This run uses the IHP SG13G2 PDK with a modified .lib file. The gates' delay, capacitance and power values were changed, so the results differ from those of the original IHP SG13G2. The other PDK files (.lef, .gds, wire RC) are unchanged.

[src/rtl/mmio_uart_tx.sv]
`default_nettype none
// ============================================================================
//  Module   : mmio_uart_tx
//  Purpose  : Memory-mapped 8N1 UART transmitter with a byte TX FIFO.
//             TXDATA (BASE+0) pushes a byte, STATUS (BASE+4) reports
//             full/busy/empty/overflow/count and clears overflow (W1C).
//  Revision : 1.0 - initial release
// ============================================================================
module mmio_uart_tx #(
  parameter logic [31:0] BASE_ADDR    = 32'h0000_1000,
  parameter int          CLKS_PER_BIT = 868,
  parameter int          FIFO_DEPTH   = 8
) (
  input  logic        clk,
  input  logic        reset,
  input  logic [3:0]  memWMask,
  input  logic [31:0] addr,
  input  logic [31:0] memWdata,
  output logic [31:0] memRdata,
  output logic        tx,
  output logic        busy
);

  localparam int PTR_W  = $clog2(FIFO_DEPTH);
  localparam int CNT_W  = PTR_W + 1;
  localparam int BAUD_W = $clog2(CLKS_PER_BIT);

  localparam logic [31:0]       STATUS_ADDR = BASE_ADDR + 32'd4;
  localparam logic [CNT_W-1:0]  DEPTH_CNT   = CNT_W'(FIFO_DEPTH);
  localparam logic [BAUD_W-1:0] BAUD_LAST   = BAUD_W'(CLKS_PER_BIT - 1);
  localparam logic [PTR_W-1:0]  PTR_ONE     = PTR_W'(1);
  localparam logic [CNT_W-1:0]  CNT_ONE     = CNT_W'(1);

  typedef enum logic [1:0] {
    IDLE  = 2'd0,
    START = 2'd1,
    DATA  = 2'd2,
    STOP  = 2'd3
  } state_t;

  state_t            state;
  logic [BAUD_W-1:0] baud_cnt;
  logic [2:0]        bit_idx;
  logic [7:0]        shifter;

  logic [7:0]        fifo_mem [FIFO_DEPTH];
  logic [PTR_W-1:0]  rd_ptr;
  logic [PTR_W-1:0]  wr_ptr;
  logic [CNT_W-1:0]  count;
  logic              overflow;

  logic full;
  logic empty;
  logic hit_tx;
  logic hit_status;
  logic wr_tx;
  logic push;
  logic drop;
  logic clr_ovf;
  logic bit_done;
  logic pop;

  // Only the low data byte and mask bit 0 carry meaning on this bus.
  logic unused_bits;
  assign unused_bits = ^{memWMask[3:1], memWdata[31:8]};

  assign full       = (count == DEPTH_CNT);
  assign empty      = (count == '0);
  assign hit_tx     = (addr == BASE_ADDR);
  assign hit_status = (addr == STATUS_ADDR);
  assign wr_tx      = hit_tx & memWMask[0];
  // Fullness is judged on the pre-edge count, so a same-cycle pop does not
  // rescue a store that arrives while the FIFO is full.
  assign push       = wr_tx & ~full;
  assign drop       = wr_tx & full;
  assign clr_ovf    = hit_status & memWMask[0] & memWdata[3];
  assign bit_done   = (baud_cnt == BAUD_LAST);
  // The FSM takes the head byte from IDLE, or at the end of STOP so that
  // back-to-back frames have no idle gap.
  assign pop        = ~empty & ((state == IDLE) | ((state == STOP) & bit_done));
  assign busy       = (state != IDLE) | ~empty;

  // FIFO storage: written only on an accepted push, so no reset is needed.
  always_ff @(posedge clk) begin
    if (push) begin
      fifo_mem[wr_ptr] <= memWdata[7:0];
    end
  end

  // FIFO pointers, occupancy count and sticky overflow flag.
  always_ff @(posedge clk) begin
    if (reset) begin
      rd_ptr   <= '0;
      wr_ptr   <= '0;
      count    <= '0;
      overflow <= 1'b0;
    end else begin
      if (push) begin
        wr_ptr <= wr_ptr + PTR_ONE;
      end
      if (pop) begin
        rd_ptr <= rd_ptr + PTR_ONE;
      end
      if (push && !pop) begin
        count <= count + CNT_ONE;
      end else if (pop && !push) begin
        count <= count - CNT_ONE;
      end
      // A new overflow outranks a clear arriving on the same edge.
      if (drop) begin
        overflow <= 1'b1;
      end else if (clr_ovf) begin
        overflow <= 1'b0;
      end
    end
  end

  // Transmit FSM: baud timing, bit serialisation and the registered line.
  always_ff @(posedge clk) begin
    if (reset) begin
      state    <= IDLE;
      baud_cnt <= '0;
      bit_idx  <= 3'd0;
      shifter  <= 8'd0;
      tx       <= 1'b1;
    end else begin
      case (state)
        IDLE: begin
          baud_cnt <= '0;
          tx       <= 1'b1;
          if (!empty) begin
            state   <= START;
            shifter <= fifo_mem[rd_ptr];
            tx      <= 1'b0;
          end
        end
        START: begin
          if (bit_done) begin
            state    <= DATA;
            baud_cnt <= '0;
            bit_idx  <= 3'd0;
            tx       <= shifter[0];
          end else begin
            baud_cnt <= baud_cnt + 1'b1;
          end
        end
        DATA: begin
          if (bit_done) begin
            baud_cnt <= '0;
            if (bit_idx == 3'd7) begin
              state <= STOP;
              tx    <= 1'b1;
            end else begin
              shifter <= shifter >> 1;
              tx      <= shifter[1];
              bit_idx <= bit_idx + 3'd1;
            end
          end else begin
            baud_cnt <= baud_cnt + 1'b1;
          end
        end
        STOP: begin
          if (bit_done) begin
            baud_cnt <= '0;
            if (!empty) begin
              state   <= START;
              shifter <= fifo_mem[rd_ptr];
              tx      <= 1'b0;
            end else begin
              state <= IDLE;
              tx    <= 1'b1;
            end
          end else begin
            baud_cnt <= baud_cnt + 1'b1;
          end
        end
        default: begin
          state    <= IDLE;
          baud_cnt <= '0;
          tx       <= 1'b1;
        end
      endcase
    end
  end

  // Combinational read mux; TXDATA and undecoded addresses read as zero.
  always_comb begin
    memRdata = 32'h0;
    if (hit_status) begin
      memRdata = {16'h0, 8'(count), 4'h0, overflow, empty, busy, full};
    end
  end

endmodule
`default_nettype wire
[config.mk]
export PLATFORM = ihp-sg13g2
export DESIGN_NAME = mmio_uart_tx
export DESIGN_NICKNAME = d
export VERILOG_FILES = /design/src/rtl/mmio_uart_tx.sv
export SDC_FILE = /design/constraint.sdc
export NUM_CORES = 1
export LEC_CHECK = 0
export BUFFER_PORTS_ARGS = -buffer_cell sg13g2_buf_4
export CAP_MARGIN = 25
export CORE_MARGIN = 30
export CORE_UTILIZATION = 30
export CTS_CLUSTER_SIZE = 6
export DETAILED_ROUTE_END_ITERATION = 7
export GPL_TIMING_DRIVEN = 0
export HOLD_SLACK_MARGIN = 0.05
export LIB_FILES = /design/modified/sg13g2_stdcell_typ_1p20V_25C.lib
export PLACE_DENSITY_LB_ADDON = 0.25
export SYNTH_ARGS = -nofsm -noshare
export SYNTH_HDL_FRONTEND = slang
export SYNTH_SLANG_ARGS = --single-unit
[constraint.sdc]
create_clock -name clk -period 2.7 [get_ports clk]
set_input_delay 0.54 -clock clk [delete_from_list [all_inputs] [get_ports clk]]
set_output_delay 0.54 -clock clk [all_outputs]
set_load 0.01 [all_outputs]
[ihp-sg13g2_excerpts/config.mk]
# From ihp-sg13g2/config.mk (excerpt)
# The design's config.mk overrides what is set with ?=.
export DONT_USE_CELLS += \
sg13g2_lgcp_1 \
sg13g2_sighold \
sg13g2_slgcp_1 \
sg13g2_dfrbp_2
export IO_PLACER_V ?= Metal2
export IO_PLACER_H ?= Metal3
export CORE_MARGIN ?= 17.5
export PLACE_DENSITY ?= 0.65
export MIN_ROUTING_LAYER    ?= Metal2
export MAX_ROUTING_LAYER    ?= Metal5
[ihp-sg13g2_excerpts/tech.lef]
# From ihp-sg13g2/lef/sg13g2_tech.lef (excerpt)
LAYER Metal1
  TYPE ROUTING ;
  DIRECTION HORIZONTAL ;
  PITCH 0.42 ;
  WIDTH 0.16 ;
END Metal1
LAYER Metal2
  TYPE ROUTING ;
  DIRECTION VERTICAL ;
  PITCH 0.48 ;
  WIDTH 0.20 ;
END Metal2
LAYER Metal3
  TYPE ROUTING ;
  DIRECTION HORIZONTAL ;
  PITCH 0.42 ;
  WIDTH 0.20 ;
END Metal3
LAYER Metal4
  TYPE ROUTING ;
  DIRECTION VERTICAL ;
  PITCH 0.48 ;
  WIDTH 0.20 ;
END Metal4
LAYER Metal5
  TYPE ROUTING ;
  DIRECTION HORIZONTAL ;
  PITCH 0.42 ;
  WIDTH 0.20 ;
END Metal5
# From ihp-sg13g2/lef/sg13g2_stdcell.lef (excerpt)
SITE CoreSite
  CLASS CORE ;
  SIZE 0.48 BY 3.78 ;
END CoreSite
[ihp-sg13g2_excerpts/setRC.tcl]
# From ihp-sg13g2/setRC.tcl (excerpt)
# kohm/um and pF/um, for estimates until the routed wires are extracted.
set_layer_rc -layer Metal2 -resistance 2.53519E-03 -capacitance 1.69121E-04
set_layer_rc -layer Metal3 -resistance 1.54329E-03 -capacitance 1.82832E-04
set_layer_rc -layer Metal4 -resistance 6.31424E-04 -capacitance 1.66454E-04
set_layer_rc -layer Metal5 -resistance 6.84051E-04 -capacitance 8.57431E-05
set_wire_rc -signal -resistance 2.07259E-03 -capacitance 1.73072E-04
set_wire_rc -clock -resistance 2.48603E-03 -capacitance 1.44812E-04
[ihp-sg13g2_excerpts/modified/cells.lib]
/* modified .lib: these are not the original PDK's values */
/* Excerpt of the modified library that the flow read. It holds, for a selection of cell families,
   the type with the most instances after synthesis of the first run. Some cells of the worst setup
   path after synthesis of the first run are included. Delay tables are given for some arcs of that
   path, cut to the rows and columns near its slews and loads. Of an arc's conditions, only those
   that set its delay on the path are kept. Further tables are examples, with their first few index
   points only. Other cells, attributes and tables are omitted. */
/* /design/modified/sg13g2_stdcell_typ_1p20V_25C.lib (modified) */
library (sg13g2_stdcell_typ_1p20V_25C) {
  delay_model : table_lookup;
  capacitive_load_unit (1,pf);
  leakage_power_unit : "1pW";
  time_unit : "1ns";
  voltage_unit : "1V";
  input_threshold_pct_fall : 50;
  input_threshold_pct_rise : 50;
  nom_voltage : 1.2;
  output_threshold_pct_fall : 50;
  output_threshold_pct_rise : 50;
  slew_lower_threshold_pct_fall : 20;
  slew_lower_threshold_pct_rise : 20;
  slew_upper_threshold_pct_fall : 80;
  slew_upper_threshold_pct_rise : 80;
  power_lut_template (POWER_7x7ds1) {
    variable_1 : input_transition_time;
    variable_2 : total_output_net_capacitance;
  }
  lu_table_template (TIMING_DELAY_7x7ds1) {
    variable_1 : input_net_transition;
    variable_2 : total_output_net_capacitance;
  }
  power_lut_template (passive_POWER_7x1ds1) {
    variable_1 : input_transition_time;
  }
  cell (sg13g2_a21oi_1) {
    area : 9.072;
    cell_leakage_power : 188.887;
    pin (Y) {
      direction : "output";
      function : "!((A1*A2)+B1)";
      timing () {
        related_pin : "A1";
        timing_sense : negative_unate;
        timing_type : combinational;
        cell_rise (TIMING_DELAY_7x7ds1) {
          index_1 ("0.0186, 0.0966, 0.174");
          index_2 ("0.001, 0.0234");
          values ( \
            "0.0703653, 0.268054", \
            "0.108972, 0.316743", \
            "0.130105, 0.357678" \
          );
        }
      }
    }
    pin (A1) {
      direction : "input";
      capacitance : 0.00277281;
    }
    pin (A2) {
      direction : "input";
      capacitance : 0.00280553;
    }
    pin (B1) {
      direction : "input";
      capacitance : 0.00264803;
    }
  }
  cell (sg13g2_and2_1) {
    area : 9.072;
    cell_leakage_power : 209.167;
    pin (X) {
      direction : "output";
      function : "(A*B)";
      timing () {
        related_pin : "A";
        timing_sense : positive_unate;
        timing_type : combinational;
        cell_rise (TIMING_DELAY_7x7ds1) {
          index_1 ("0.0186, 0.0966");
          index_2 ("0.001, 0.0234, 0.039");
          values ( \
            "0.0662975, 0.135082, 0.178785", \
            "0.0984872, 0.168245, 0.211872" \
          );
        }
      }
    }
    pin (A) {
      direction : "input";
      capacitance : 0.00213575;
    }
    pin (B) {
      direction : "input";
      capacitance : 0.00213034;
    }
  }
  cell (sg13g2_buf_1) {
    area : 7.2576;
    cell_leakage_power : 157.753;
    pin (X) {
      direction : "output";
      function : "A";
      internal_power () {
        related_pin : "A";
        rise_power (POWER_7x7ds1) {
          index_1 ("0.0186, 0.0966");
          index_2 ("0.001, 0.0234, 0.039");
          values ( \
            "0.00342865, 0.00367465, 0.00366833", \
            "0.00326583, 0.00346747, 0.00351355" \
          );
        }
      }
    }
    pin (A) {
      direction : "input";
      capacitance : 0.00158437;
    }
  }
  cell (sg13g2_buf_8) {
    area : 23.5872;
    pin (X) {
      direction : "output";
      function : "A";
      timing () {
        related_pin : "A";
        timing_sense : positive_unate;
        timing_type : combinational;
        cell_fall (TIMING_DELAY_7x7ds1) {
          index_1 ("0.0186, 0.0966");
          index_2 ("0.001, 0.1872, 0.312");
          values ( \
            "0.0825834, 0.168445, 0.215236", \
            "0.131259, 0.218706, 0.265575" \
          );
        }
      }
    }
    pin (A) {
      direction : "input";
      capacitance : 0.00599605;
    }
  }
  cell (sg13g2_dfrbpq_1) {
    area : 48.9888;
    cell_leakage_power : 551.357;
    pin (Q) {
      direction : "output";
      function : "IQ";
      timing () {
        related_pin : "CLK";
        timing_sense : non_unate;
        timing_type : rising_edge;
        cell_rise (TIMING_DELAY_7x7ds1) {
          index_1 ("0.0186, 0.0966");
          index_2 ("0.001, 0.0234, 0.039");
          values ( \
            "0.232905, 0.330118, 0.394659", \
            "0.288886, 0.386956, 0.45167" \
          );
        }
      }
    }
    pin (CLK) {
      direction : "input";
      capacitance : 0.00240962;
      internal_power () {
        rise_power (passive_POWER_7x1ds1) {
          index_1 ("0.0186, 0.0966");
          values ( \
            "0.0086165, 0.00831519" \
          );
        }
      }
    }
    pin (D) {
      direction : "input";
      capacitance : 0.00123507;
    }
    pin (RESET_B) {
      direction : "input";
      capacitance : 0.00442539;
    }
    ff (IQ,IQN) {
      clear : "RESET_B'";
      clocked_on : "CLK";
      next_state : "D";
    }
  }
  cell (sg13g2_inv_1) {
    area : 5.4432;
    cell_leakage_power : 86.9444;
    pin (Y) {
      direction : "output";
      function : "!(A)";
      timing () {
        related_pin : "A";
        timing_sense : negative_unate;
        timing_type : combinational;
        cell_rise (TIMING_DELAY_7x7ds1) {
          index_1 ("0.0186, 0.0966");
          index_2 ("0.001, 0.0234, 0.039");
          values ( \
            "0.0207703, 0.0857459, 0.129418", \
            "0.0402317, 0.128653, 0.174065" \
          );
        }
      }
    }
    pin (A) {
      direction : "input";
      capacitance : 0.00266673;
    }
  }
  cell (sg13g2_mux2_1) {
    area : 18.144;
    cell_leakage_power : 214.315;
    pin (X) {
      direction : "output";
      function : "(!S*A0)+(S*A1)";
      timing () {
        related_pin : "S";
        timing_sense : negative_unate;
        timing_type : combinational;
        when : "(A0 * !A1)";
        cell_rise (TIMING_DELAY_7x7ds1) {
          index_1 ("0.0186, 0.0966, 0.174");
          index_2 ("0.001, 0.0234");
          values ( \
            "0.152542, 0.243941", \
            "0.196499, 0.288036", \
            "0.223836, 0.315339" \
          );
        }
      }
      internal_power () {
        related_pin : "S";
        rise_power (POWER_7x7ds1) {
          index_1 ("0.0186, 0.0966, 0.174");
          index_2 ("0.001, 0.0234, 0.039");
          values ( \
            "0.00490146, 0.00510698, 0.00512183", \
            "0.00485213, 0.00504723, 0.00507877", \
            "0.00483528, 0.00499215, 0.00502542" \
          );
        }
      }
    }
    pin (A0) {
      direction : "input";
      capacitance : 0.00247469;
    }
    pin (A1) {
      direction : "input";
      capacitance : 0.0025673;
    }
    pin (S) {
      direction : "input";
      capacitance : 0.00449478;
    }
  }
  cell (sg13g2_nand2_1) {
    area : 7.2576;
    cell_leakage_power : 82.0581;
    pin (Y) {
      direction : "output";
      function : "!(A*B)";
    }
    pin (A) {
      direction : "input";
      capacitance : 0.00285707;
    }
    pin (B) {
      direction : "input";
      capacitance : 0.00294834;
    }
  }
  cell (sg13g2_nand4_1) {
    area : 10.8864;
    pin (Y) {
      direction : "output";
      function : "!(A*B*C*D)";
      timing () {
        related_pin : "D";
        timing_sense : negative_unate;
        timing_type : combinational;
        cell_fall (TIMING_DELAY_7x7ds1) {
          index_1 ("0.0186, 0.0966, 0.174, 0.3294");
          index_2 ("0.001, 0.0234, 0.039");
          values ( \
            "0.139367, 0.438295, 0.644178", \
            "0.182774, 0.487175, 0.693664", \
            "0.21252, 0.526572, 0.733965", \
            "0.256183, 0.594745, 0.807353" \
          );
        }
      }
    }
    pin (A) {
      direction : "input";
      capacitance : 0.00284232;
    }
    pin (B) {
      direction : "input";
      capacitance : 0.00298024;
    }
    pin (C) {
      direction : "input";
      capacitance : 0.00299878;
    }
    pin (D) {
      direction : "input";
      capacitance : 0.00296935;
    }
  }
  cell (sg13g2_nor2_1) {
    area : 7.2576;
    cell_leakage_power : 118.581;
    pin (Y) {
      direction : "output";
      function : "!(A+B)";
    }
    pin (A) {
      direction : "input";
      capacitance : 0.00264539;
    }
    pin (B) {
      direction : "input";
      capacitance : 0.00253958;
    }
  }
  cell (sg13g2_nor4_2) {
    area : 21.7728;
    pin (Y) {
      direction : "output";
      function : "!(A+B+C+D)";
      timing () {
        related_pin : "A";
        timing_sense : negative_unate;
        timing_type : combinational;
        cell_rise (TIMING_DELAY_7x7ds1) {
          index_1 ("0.0186, 0.0966, 0.174, 0.3294, 0.6408");
          index_2 ("0.001, 0.0468, 0.078");
          values ( \
            "0.165694, 0.57531, 0.850036", \
            "0.203623, 0.614059, 0.889771", \
            "0.228438, 0.643164, 0.91919", \
            "0.262146, 0.694301, 0.97123", \
            "0.301332, 0.78024, 1.06601" \
          );
        }
      }
    }
    pin (A) {
      direction : "input";
      capacitance : 0.00501023;
    }
    pin (B) {
      direction : "input";
      capacitance : 0.00497393;
    }
    pin (C) {
      direction : "input";
      capacitance : 0.00493469;
    }
    pin (D) {
      direction : "input";
      capacitance : 0.00481455;
    }
  }
  cell (sg13g2_o21ai_1) {
    area : 9.072;
    cell_leakage_power : 176.03;
    pin (Y) {
      direction : "output";
      function : "!((A1+A2)*B1)";
      timing () {
        related_pin : "A1";
        timing_sense : negative_unate;
        timing_type : combinational;
        cell_rise (TIMING_DELAY_7x7ds1) {
          index_1 ("0.0186, 0.0966");
          index_2 ("0.001, 0.0234");
          values ( \
            "0.123657, 0.41371", \
            "0.176394, 0.473659" \
          );
        }
      }
    }
    pin (A1) {
      direction : "input";
      capacitance : 0.0030344;
    }
    pin (A2) {
      direction : "input";
      capacitance : 0.00300654;
    }
    pin (B1) {
      direction : "input";
      capacitance : 0.00288867;
    }
  }
  cell (sg13g2_or2_1) {
    area : 9.072;
    cell_leakage_power : 187.279;
    pin (X) {
      direction : "output";
      function : "(A+B)";
      timing () {
        related_pin : "B";
        timing_sense : positive_unate;
        timing_type : combinational;
        cell_fall (TIMING_DELAY_7x7ds1) {
          index_1 ("0.0966, 0.174, 0.3294");
          index_2 ("0.001, 0.0234");
          values ( \
            "0.218257, 0.339699", \
            "0.260193, 0.384437", \
            "0.321367, 0.451197" \
          );
        }
      }
    }
    pin (A) {
      direction : "input";
      capacitance : 0.00165406;
    }
    pin (B) {
      direction : "input";
      capacitance : 0.00153907;
    }
  }
  cell (sg13g2_tiehi) {
    area : 7.2576;
    cell_leakage_power : 76.0666;
    pin (L_HI) {
      direction : "output";
      function : "1";
    }
  }
  cell (sg13g2_xnor2_1) {
    area : 14.5152;
    cell_leakage_power : 183.081;
    pin (Y) {
      direction : "output";
      function : "!(A^B)";
      timing () {
        related_pin : "A";
        timing_sense : non_unate;
        timing_type : combinational;
        cell_rise (TIMING_DELAY_7x7ds1) {
          index_1 ("0.0186, 0.0966");
          index_2 ("0.001, 0.0234");
          values ( \
            "0.0718029, 0.246068", \
            "0.108158, 0.28853" \
          );
        }
      }
    }
    pin (A) {
      direction : "input";
      capacitance : 0.00421634;
    }
    pin (B) {
      direction : "input";
      capacitance : 0.00381623;
    }
  }
}
(results with the modified .lib)
## Use of the excerpt's cells after synthesis of the first run

Instances and area:

| library cell | number | area of all instances (um^2) |
|---|---|---|
| dfrbpq_1 | 102 | 4,996.9 |
| mux2_1 | 77 | 1,397.1 |
| buf_1 | 65 | 471.7 |
| nor2_1 | 42 | 304.8 |
| nand2_1 | 14 | 101.6 |
| a21oi_1 | 13 | 117.9 |
| o21ai_1 | 13 | 117.9 |
| xnor2_1 | 11 | 159.7 |
| nand4_1 | 11 | 119.8 |
| and2_1 | 10 | 90.7 |
| inv_1 | 10 | 54.4 |
| nor4_2 | 6 | 130.6 |
| or2_1 | 3 | 27.2 |
| buf_8 | 1 | 23.6 |
| tiehi | 1 | 7.3 |
| types not in the excerpt (17) | 91 | 1,405.9 |
| all cells | 470 | 9,527.2 |

## Cell delays on the worst setup path before layout of the first run

OpenSTA, ideal clock, no wires.

- Kind: input -> register
- Input arrival: 0.5400 ns

Arcs:

| library cell | timing arc | edge in and out | slew at the input (ns) | fanout | output load (pF) | cell delay (ns) | arrival at the output (ns) |
|---|---|---|---|---|---|---|---|
| nor4_2 | A to Y | fall to rise | 0.0000 | 1 | 0.0031 | 0.1753 | 0.7153 |
| nand4_1 | D to Y | rise to fall | 0.1317 | 2 | 0.0077 | 0.2889 | 1.0043 |
| nor4_2 | A to Y | fall to rise | 0.2256 | 5 | 0.0164 | 0.3810 | 1.3853 |
| nand4_1 | D to Y | rise to fall | 0.3089 | 3 | 0.0078 | 0.3519 | 1.7372 |
| or2_1 | B to X | fall to fall | 0.2336 | 1 | 0.0059 | 0.3113 | 2.0485 |
| buf_8 | A to X | fall to fall | 0.0788 | 8 | 0.0356 | 0.1364 | 2.1848 |
| mux2_1 | S to X | fall to rise | 0.0402 | 1 | 0.0012 | 0.1656 | 2.3505 |

- Data arrival time: 2.3505 ns
- Data required time: 2.5204 ns
- Path slack: 0.1698 ns

(results with the modified .lib)
==> results of run 1 <==
==> registers in the layout (all words and copies together) (netlist names), named ones only <==
signal,cells
baud_cnt,10
bit_idx,3
count,4
fifo_mem,64
overflow,1
rd_ptr,3
shifter,8
state,2
tx,1
wr_ptr,3
==> layout make-up <==
| class | instances | area [um^2] | area share |
|---|---|---|---|
| sequential | 102 | 5000 | 0.412 |
| timing repair buffer | 64 | 784 | 0.0646 |
| multi-input combinational | 285 | 3950 | 0.325 |
| buffer | 70 | 539 | 0.0444 |
| inverter | 10 | 54.4 | 0.00449 |
| tie | 126 | 914 | 0.0754 |
| clock buffer | 27 | 894 | 0.0737 |
==> cell families (layout without fill, tap and decap cells) <==
group	after synthesis	in the layout	synth area share
xor gates and xnor gates	17	17	0.0259
buffers and inverters	81	171	0.0625
and+or+nand+nor	135	135	0.133
AOI/OAI and AO/OA	40	40	0.0424
DFF	102	102	0.524
other	2	126	0.00152
muxes	93	93	0.211
==> power by group <==
part | internal (mW) | switching (mW)
registers | 1.66 | 0.0163
clock network | 0.611 | 0.388
logic | 0.167 | 0.266
==> per-layer routing <==
layer | share of wire | wire, um | vias up | GRT usage
Metal5 | 0 | 0 | - | 0
Metal4 | 0.010 | 189 | 0 | 0
Metal3 | 0.45 | 8200 | 30 | 0.0725
Metal2 | 0.54 | 9980 | 1609 | 0.105
Metal1 | - | - | 1994 | -
==> how the worst max path moves through the flow <==
stage | startpoint | end | slack [ns] | depth (start not counted)
6_report | addr[20] | memRdata[1] | 0.14 | 9
5_1_grt | addr[20] | memRdata[1] | 0.003 | 9
4_1_cts | addr[29] | memRdata[2] | -0.05 | 7
3_5_place_dp | addr[17] | fifo_mem[2][5] | -0.53 | 8
3_3_place_gp | addr[17] | fifo_mem[2][6] | -0.49 | 8
2_1_floorplan | addr[17] | fifo_mem[7][0] | 0.17 | 7
==> critical path, stage by stage <==
cell and delay [ns]:
buf_4 0.08, nor4_2 0.23, nand4_1 0.27, buf_2 0.19
nor3_2 0.22, and2_1 0.14, buf_1 0.13, and2_1 0.11
buf_4 0.12
==> cell usage in the layout, fill, tap and decap left out, types with 2 or more instances in the layout <==
cell type | Yosys | final
tiehi | 1 | 102
dfrbpq_1 | 102 | 101
buf_1 | 65 | 78
mux2_1 | 77 | 77
buf_4 | 0 | 53
nor2_1 | 42 | 42
tielo | 1 | 24
mux4_1 | 16 | 16
buf_16 | 0 | 16
nand2_1 | 14 | 13
o21ai_1 | 13 | 13
a21oi_1 | 13 | 13
buf_2 | 5 | 12
nand4_1 | 11 | 11
nand2b_1 | 12 | 11
xnor2_1 | 11 | 11
inv_1 | 10 | 10
and2_1 | 10 | 10
nor2b_1 | 10 | 10
nor4_2 | 6 | 7
nor3_1 | 8 | 7
a21o_1 | 7 | 7
xor2_1 | 6 | 6
a22oi_1 | 6 | 6
nor4_1 | 6 | 5
nand3_1 | 5 | 5
or2_1 | 3 | 3
nand3b_1 | 3 | 3
nand2_2 | 1 | 2
or4_1 | 2 | 2
buf_8 | 1 | 2
==> timing repair <==
item / CTS / global route
hold buffers: 0 / 0
setup buffers: 1 / 5
pin swaps: 1 / 4
endpoints found under the setup margin: 71 / 80
resized for setup: 2 / 8
==> stage by stage <==
step | setup TNS [ns] | worst slack [ns]
3_5_place_dp | -30.57 | -0.527
2_1_floorplan | 0 | 0.170
3_3_place_gp | -28.27 | -0.494
6_report | 0 | 0.138
5_1_grt | 0 | 0.00295
4_1_cts | -0.118 | -0.0474
==> flow_summary.yaml, run 1 <==
yosys:
  synth-seq-cells: 102
  yosysSeqAreaShare: 0.524
  yosysTopAreaCellShare: 0.524
  synth_common_cells: "dfrbpq_1, mux2_1, buf_1"
  avgSynthCellArea_um2: 20.3
  synthCells: 470
  yosys_most_used_dff: "dfrbpq_1"
  syn_area_um2: 9530
  yosysTopAreaCell: "dfrbpq_1"
  ys_warn_count: 1
  post_synth_main_area_contributors: "dfrbpq_1, mux2_1, mux4_1"
  synth_most_common_cell: "dfrbpq_1"
  yosys.cell_types.count: 32
timing:
  fin_crit_ns: 2.56
  hold_viol: 0
  worstMarginPinSlew_ns: 0.352
  slew_violations: 0
  maxSlewHeadroom: 0.860
  max_freq_mhz: 390
  timing.hold.ws_ns: 0.464
  rsz0062_at_grt: "false"
  fin_crit_sh: 0.949
  clock_skew_ns: 0.00455
  drv_fanout: 1
  finalSetupViolCount: 0
hold_path:
  min_to: "fifo_mem[6][0]"
  hp-class: "reg2reg"
  hold_path_startpoint: "fifo_mem[6][0]"
  min_path_cells: 1
grt:
  antenna_found_initial: 0
  grt_max_degree: 17
  overflow: 0
  grt_pass1_vias: 3902
  grtUsageTotal: 0.0435
  grt_pass1_wl_mm: 27.8
placement:
  placed_cell_area_um2: 11200
  io_buffers: 43
  place_congestion: 0.551
  dp_hpwl_mm: 14.0
  post-place-cells: 652
detailed_routing:
  vias: 3633
  dr.pass1.iters: 5
  drc: 0
  routed_via_density: 5.31
  wire_per_inst_um: 26.9
  wl_mm: 18.4
  drtIter0Drc: 162
  final_antenna_net_count: 0
die:
  dieArea_um2: 56700
  core_um2: 31600
  num_io_pins: 104
  start_util: 0.302
  die_w_um: 238
  rows: 47
  tapCellCount: 0
  die_h_um: 238
layout:
  fin_area_um2: 12100
  stdcell_count: 684
  final_core_util: 0.385
  fill_cells: 1961
  nets: 746
  drive_gt1_frac: 0.139
  insertedDiodeCount: 0
  syn_to_final_growth_pct: 27.3
setup_path:
  reg2regPathDepth: 7
  worstPathArrival_ns: 2.02
  rrSetupSlack_ns: 0.22
  critPathRequiredTime_ns: 2.16
  path_max_fanout: 5
  worstSetupPathType: "in2out"
  cp-start-kind: "input port"
  reg2reg_to: "shifter[1]"
  end_kind: "output port"
pwr:
  p_per_area_nw_per_um2: 256
  finalPower_mw: 3.11
  p_leak_nw: 1660
  peakVddDrop_uv: 3270
clock_tree:
  numCtsBuffers: 17
  cts_tree: "done"
  clockBufferDepth: 2
  clock-sinks: 102
  root_buffer: "buf_8"
  clkTransAtPathRegs_ns: 0.04
  htreeDepth: 4
  clk_latency_ns: 0.35
flow_run:
  cap_viol_max_count: 0
run_status:
  violations: "max-fanout violations"
  run_status: "finished with violations"
Note: power is estimated with default switching activity, not from simulation.
==> inputs of run 2 (changes only) <==
--- a/config.mk
+++ b/config.mk
@@ -5,6 +5,7 @@
 export SDC_FILE = /design/constraint.sdc
 export NUM_CORES = 1
 export LEC_CHECK = 0
+export ABC_AREA = 1
 export BUFFER_PORTS_ARGS = -buffer_cell sg13g2_buf_4
 export CAP_MARGIN = 25
 export CORE_MARGIN = 30
(results with the modified .lib)
==> run 2 against run 1 <==
  * The flow still finishes with violations (max-fanout violations)
  * Synthesized cell count up 50%
  * Clock skew grew 0.0036 ns
  * Critical path depth up 1
  * Hold slack got worse by 0.043 ns
  * Power up 8.2%
  * Area after synthesis is 6.4% higher
  * First-iteration DRC count rose by 10%
  * Count of clock-buffer cells in the layout is the same
  * Utilization grew 0.094 points
  * Largest cell class unchanged
==> flow_summary.yaml, run 2 <==
yosys:
  post_synth_main_area_contributors: "dfrbpq_1, a21oi_1, inv_1"
  yosys.cell_types.count: 33
  yosysSeqAreaShare: 0.493
  synth-seq-cells: 102
  ys_warn_count: 1
  yosysTopAreaCell: "dfrbpq_1"
  yosysTopAreaCellShare: 0.493
  syn_area_um2: 10100
  synth_most_common_cell: "inv_1"
  synth_common_cells: "inv_1, dfrbpq_1, nor2_1"
  synthCells: 707
  avgSynthCellArea_um2: 14.3
  yosys_most_used_dff: "dfrbpq_1"
grt:
  grt_pass1_vias: 4947
  grt_max_degree: 17
  grtUsageTotal: 0.0499
  overflow: 0
  grt_pass1_wl_mm: 32.9
  antenna_found_initial: 0
timing:
  clock_skew_ns: 0.00818
  hold_viol: 0
  rsz0062_at_grt: "false"
  max_freq_mhz: 401
  maxSlewHeadroom: 0.861
  slew_violations: 0
  finalSetupTns_ns: 0
  fin_crit_ns: 2.50
  fin_crit_sh: 0.924
  finalSetupViolCount: 0
  timing.hold.ws_ns: 0.421
  drv_fanout: 1
  fin_ws_ns: 0.204
  worstMarginPinSlew_ns: 0.349
layout:
  fill_cells: 2185
  stdcell_count: 934
  nets: 996
  syn_to_final_growth_pct: 26.5
  final_core_util: 0.385
  drive_gt1_frac: 0.143
  insertedDiodeCount: 0
  top_regs: "fifo_mem: 64 flops, baud_cnt: 10 flops, shifter: 8 flops"
  fin_area_um2: 12800
  top_register: "fifo_mem"
  final_common_cell: "inv_1"
  largest_register_ffs: 64
  final_cell_mix: "inv_1, dfrbpq_1, tiehi"
clock_tree:
  clk_latency_ns: 0.36
  clkTransAtPathRegs_ns: 0.04
  htreeDepth: 4
  numCtsBuffers: 17
  root_buffer: "buf_8"
  clock-sinks: 102
  clockBufferDepth: 2
  cts_tree: "done"
  cts-hold-fix-buffers: 0
setup_path:
  cp-start-kind: "input port"
  reg2regPathDepth: 10
  path_max_fanout: 6
  worstPathArrival_ns: 1.96
  worstSetupPathType: "in2out"
  critPathRequiredTime_ns: 2.16
  end_kind: "output port"
die:
  core_um2: 33300
  start_util: 0.305
  num_io_pins: 104
  rows: 48
  dieArea_um2: 59400
  die_w_um: 244
  die_h_um: 244
  tapCellCount: 0
flow_run:
  cap_viol_max_count: 0
detailed_routing:
  drtIter0Drc: 179
  dr_wl_metal3_mm: 10.4
  wl_metal2_mm: 10.8
  drc: 0
  routed_via_density: 4.99
  wl_mm: 21.5
  wire_per_inst_um: 23.0
  dr.pass1.iters: 4
  final_antenna_net_count: 0
  wl_metal4_um: 282
  vias: 4664
hold_path:
  hp-class: "reg2reg"
  min_path_cells: 1
placement:
  post-place-cells: 898
  dp_hpwl_mm: 16.9
  place_congestion: 0.545
  pre_cts_slack_ns: -0.620
  io_buffers: 43
  placed_cell_area_um2: 11800
run_status:
  run_status: "finished with violations"
  violations: "max-fanout violations"
pwr:
  finalPower_mw: 3.36
  p_leak_nw: 1740
  p_per_area_nw_per_um2: 262
  peakVddDrop_uv: 3150
run 2: cell count changes after synthesis, moves of 13 or more:
cell      change
o21ai_1      +25
mux4_1       -16
inv_1       +120
a221oi_1     +13
buf_1        -13
mux2_1       -66
nor3_1       +13
a21oi_1      +72
nor2_1       +54
nand2_1      +38
run 2: kinds of logic (layout without fill, tap and decap cells):
kind of cell | Yosys count | count (layout) | synth area share
mux | 11 | 11 | 0.0197
compound gates | 149 | 149 | 0.145
other cells | 2 | 126 | 0.00143
buf+inv | 200 | 303 | 0.132
simple gates | 240 | 240 | 0.204
flops | 102 | 102 | 0.493
xor+xnor | 3 | 3 | 0.00430
run 2: where the power goes:
group / switching, mW / total (mW) / internal [mW]
Clock: 0.392 / 1.01 / 0.612
Combinational: 0.457 / 0.647 / 0.190
Sequential: 0.0358 / 1.71 / 1.67
run 2: cell type report:
class                           count  area, um^2  share of cell area
Timing Repair Buffer               76         876              0.0683
Tie cell                          126         914              0.0713
Multi-Input combinational cell    403        3800               0.296
Sequential cell                   102        5000               0.390
Buffer                             64         588              0.0458
Inverter                          136         755              0.0589
Clock buffer                       27         894              0.0698
run 2: worst max-delay path: stages:
cell	delay, ns
buf_4	0.08
nor4_2	0.24
nand2_2	0.17
nor2_1	0.12
nand2_1	0.16
nor2_2	0.15
inv_1	0.13
nor2_1	0.14
and2_1	0.11
buf_4	0.12
run 2: worst paths after layout:
| check | from | end | slack, ns |
|---|---|---|---|
| worst min register to register | baud_cnt[0] | baud_cnt[0] | 0.42 |
| worst max-delay path | addr[9] | memRdata[0] | 0.20 |
| worst max register to register | flip-flop | shifter[0] | 0.27 |
| worst min-delay path | baud_cnt[0] | baud_cnt[0] | 0.42 |
run 2: timing repair:
action / CTS / global route
setup endpoints to repair: 20 / 37
gates resized for setup: 1 / 8
setup buffers: 6 / 3
pin swaps: 5 / 4
run 2: layer usage:
metal / track usage / share of wire / vias to the layer above
Metal1: - / - / 2608
Metal5: 0 / 0 / -
Metal2: 0.114 / 0.50 / 2012
Metal4: 0.000516 / 0.013 / 0
Metal3: 0.0874 / 0.48 / 44
==> inputs of run 3 (changes only) <==
==> constraint.sdc (replaced) <==
create_clock -name clk -period 2.7 [get_ports clk]
set_input_delay 0.81 -clock clk [delete_from_list [all_inputs] [get_ports clk]]
set_output_delay 0.81 -clock clk [all_outputs]
set_load 0.01 [all_outputs]
(results with the modified .lib)
==> run 3 against run 2 <==
  * The run ends with max-fanout violations, negative setup slack unresolved
  * Register-to-register slack worse by 0.04 ns
  * Combinational power down 2%
  * Final cell count up 3.0%
  * Sequential share of layout area down 1.7 points
  * Largest power group unchanged
  * Highest routed layer is now Metal5
==> flow_summary.yaml, run 3 (synthesis gave the netlist of run 2 again) <==
run_status:
  run_status: "finished with violations"
  violations: "max-fanout violations, negative setup slack"
detailed_routing:
  routed_via_density: 4.99
  dr.pass1.iters: 4
  wl_metal4_um: 569
  vias: 4800
  wl_mm: 22.0
  drtIter0Drc: 165
  drc: 0
  wl_metal2_mm: 10.6
  wire_per_inst_um: 22.9
  dr_wl_metal3_mm: 10.8
  final_antenna_net_count: 0
timing:
  clock_skew_ns: 0.00828
  hold_viol: 0
  fin_crit_ns: 3.00
  max_freq_mhz: 333
  timing.hold.ws_ns: 0.414
  maxSlewHeadroom: 0.878
  rsz0062_at_grt: "true"
  drv_fanout: 1
  finalSetupTns_ns: -2.07
  finalSetupViolCount: 8
  fin_crit_sh: 1.11
  worstMarginPinSlew_ns: 0.307
  fin_ws_ns: -0.300
  slew_violations: 0
placement:
  placed_cell_area_um2: 11800
  pre_cts_slack_ns: -0.895
  place_congestion: 0.550
  dp_hpwl_mm: 16.9
  post-place-cells: 898
  io_buffers: 43
layout:
  syn_to_final_growth_pct: 32.3
  final_cell_mix: "inv_1, dfrbpq_1, tiehi"
  nets: 1024
  fin_area_um2: 13400
  insertedDiodeCount: 0
  stdcell_count: 962
  largest_register_ffs: 64
  final_common_cell: "inv_1"
  top_register: "fifo_mem"
  top_regs: "fifo_mem: 64 flops, baud_cnt: 10 flops, shifter: 8 flops"
  drive_gt1_frac: 0.169
setup_path:
  cp_top_family: "simple AND/OR/NAND/NOR gates"
  critPathRequiredTime_ns: 1.89
  rrSetupSlack_ns: 0.23
  critical_path.endpoint: "memRdata[1]"
  reg2regPathDepth: 10
  cp.depth: 11
  worst_path_most_repeated_cell: "nor2_2"
  path_cells: "buf_16, nor4_2, nand2_2, nor2_2, nand2_2, buf_1, nor2_2, inv_2, buf_1, nor2_2, buf_8"
  cp-start-kind: "input port"
  reg2reg_to: "shifter[3]"
  worst_path_max_delay_cell: "nor4_2"
  cp.buffers_inverters: 5
  startpoint: "addr[13]"
  path_max_fanout: 6
  worstSetupPathType: "in2out"
  end_kind: "output port"
  max_stage_delay_ns: 0.24
  worstPathArrival_ns: 2.19
clock_tree:
  cts-hold-fix-buffers: 0
  clock-sinks: 102
  clockBufferDepth: 2
  htreeDepth: 4
  root_buffer: "buf_8"
  clk_latency_ns: 0.36
  numCtsBuffers: 17
  cts_tree: "done"
  clkTransAtPathRegs_ns: 0.04
grt:
  grt_pass1_wl_mm: 33.3
  grtUsageTotal: 0.0505
  antenna_found_initial: 0
  grt_pass1_vias: 5051
  grt_max_degree: 17
  overflow: 0
die:
  core_um2: 33300
  die_w_um: 244
  rows: 48
  dieArea_um2: 59400
  die_h_um: 244
  start_util: 0.305
  num_io_pins: 104
  tapCellCount: 0
pwr:
  p_leak_nw: 1720
  p_per_area_nw_per_um2: 251
  peakVddDrop_uv: 6700
hold_path:
  hp-class: "reg2reg"
  min_path_cells: 1
  hold_path_startpoint: "baud_cnt[0]"
flow_run:
  cap_viol_max_count: 0
run 3: metal layers:
layer,part of all wire,track usage,vias up
Metal4,0.026,0.000958,8
Metal1,-,-,2674
Metal3,0.49,0.0905,81
Metal5,0.0015,0,-
Metal2,0.48,0.112,2037
run 3: worst min path at each step:
| stage | end | slack, ns |
|---|---|---|
| 3_5_place_dp | baud_cnt[0] | 0.41 |
| 2_1_floorplan | baud_cnt[0] | 0.38 |
| 6_report | baud_cnt[0] | 0.41 |
| 4_1_cts | baud_cnt[0] | 0.42 |
| 5_1_grt | baud_cnt[0] | 0.47 |
| 3_3_place_gp | baud_cnt[0] | 0.41 |
run 3: worst reg2reg max path: stages, from the launching register on:
cell      delay (ns)
dfrbpq_1        0.26
buf_1           0.10
buf_1           0.28
inv_1           0.20
buf_1           0.15
buf_1           0.20
a21oi_1         0.23
a221oi_1        0.24
a21oi_1         0.21
nand2_1         0.13
a221oi_1        0.22
run 3: timing repair:
item / in CTS / in global routing
gates resized for setup: 21 / 41
pin swaps: 11 / 12
endpoints found under the setup margin: 59 / 65
setup buffers: 30 / 19
run 3: per-stage QoR:
stage / utilization / power, mW
6_report: 0.403 / 3.36
5_1_grt: 0.403 / 3.56
4_1_cts: 0.393 / 3.39
3_5_place_dp: 0.356 / 2.35
3_3_place_gp: 0.351 / 2.33
2_1_floorplan: - / 2.12
run 3: cell type report:
| type | instances | area, um^2 |
|---|---|---|
| plain buffers | 63 | 657 |
| clock buffers | 27 | 894 |
| fillers | 2125 | 19900 |
| inverters | 136 | 757 |
| multi-input cells | 403 | 3850 |
| flip-flops and latches | 102 | 5000 |
| tie cells | 126 | 914 |
| repair buffers | 105 | 1340 |
run 3: power breakdown:
part / total [mW] / switching (mW) / internal, mW
clock network: 1.02 / 0.406 / 0.612
logic: 0.636 / 0.448 / 0.187
registers: 1.71 / 0.0340 / 1.67
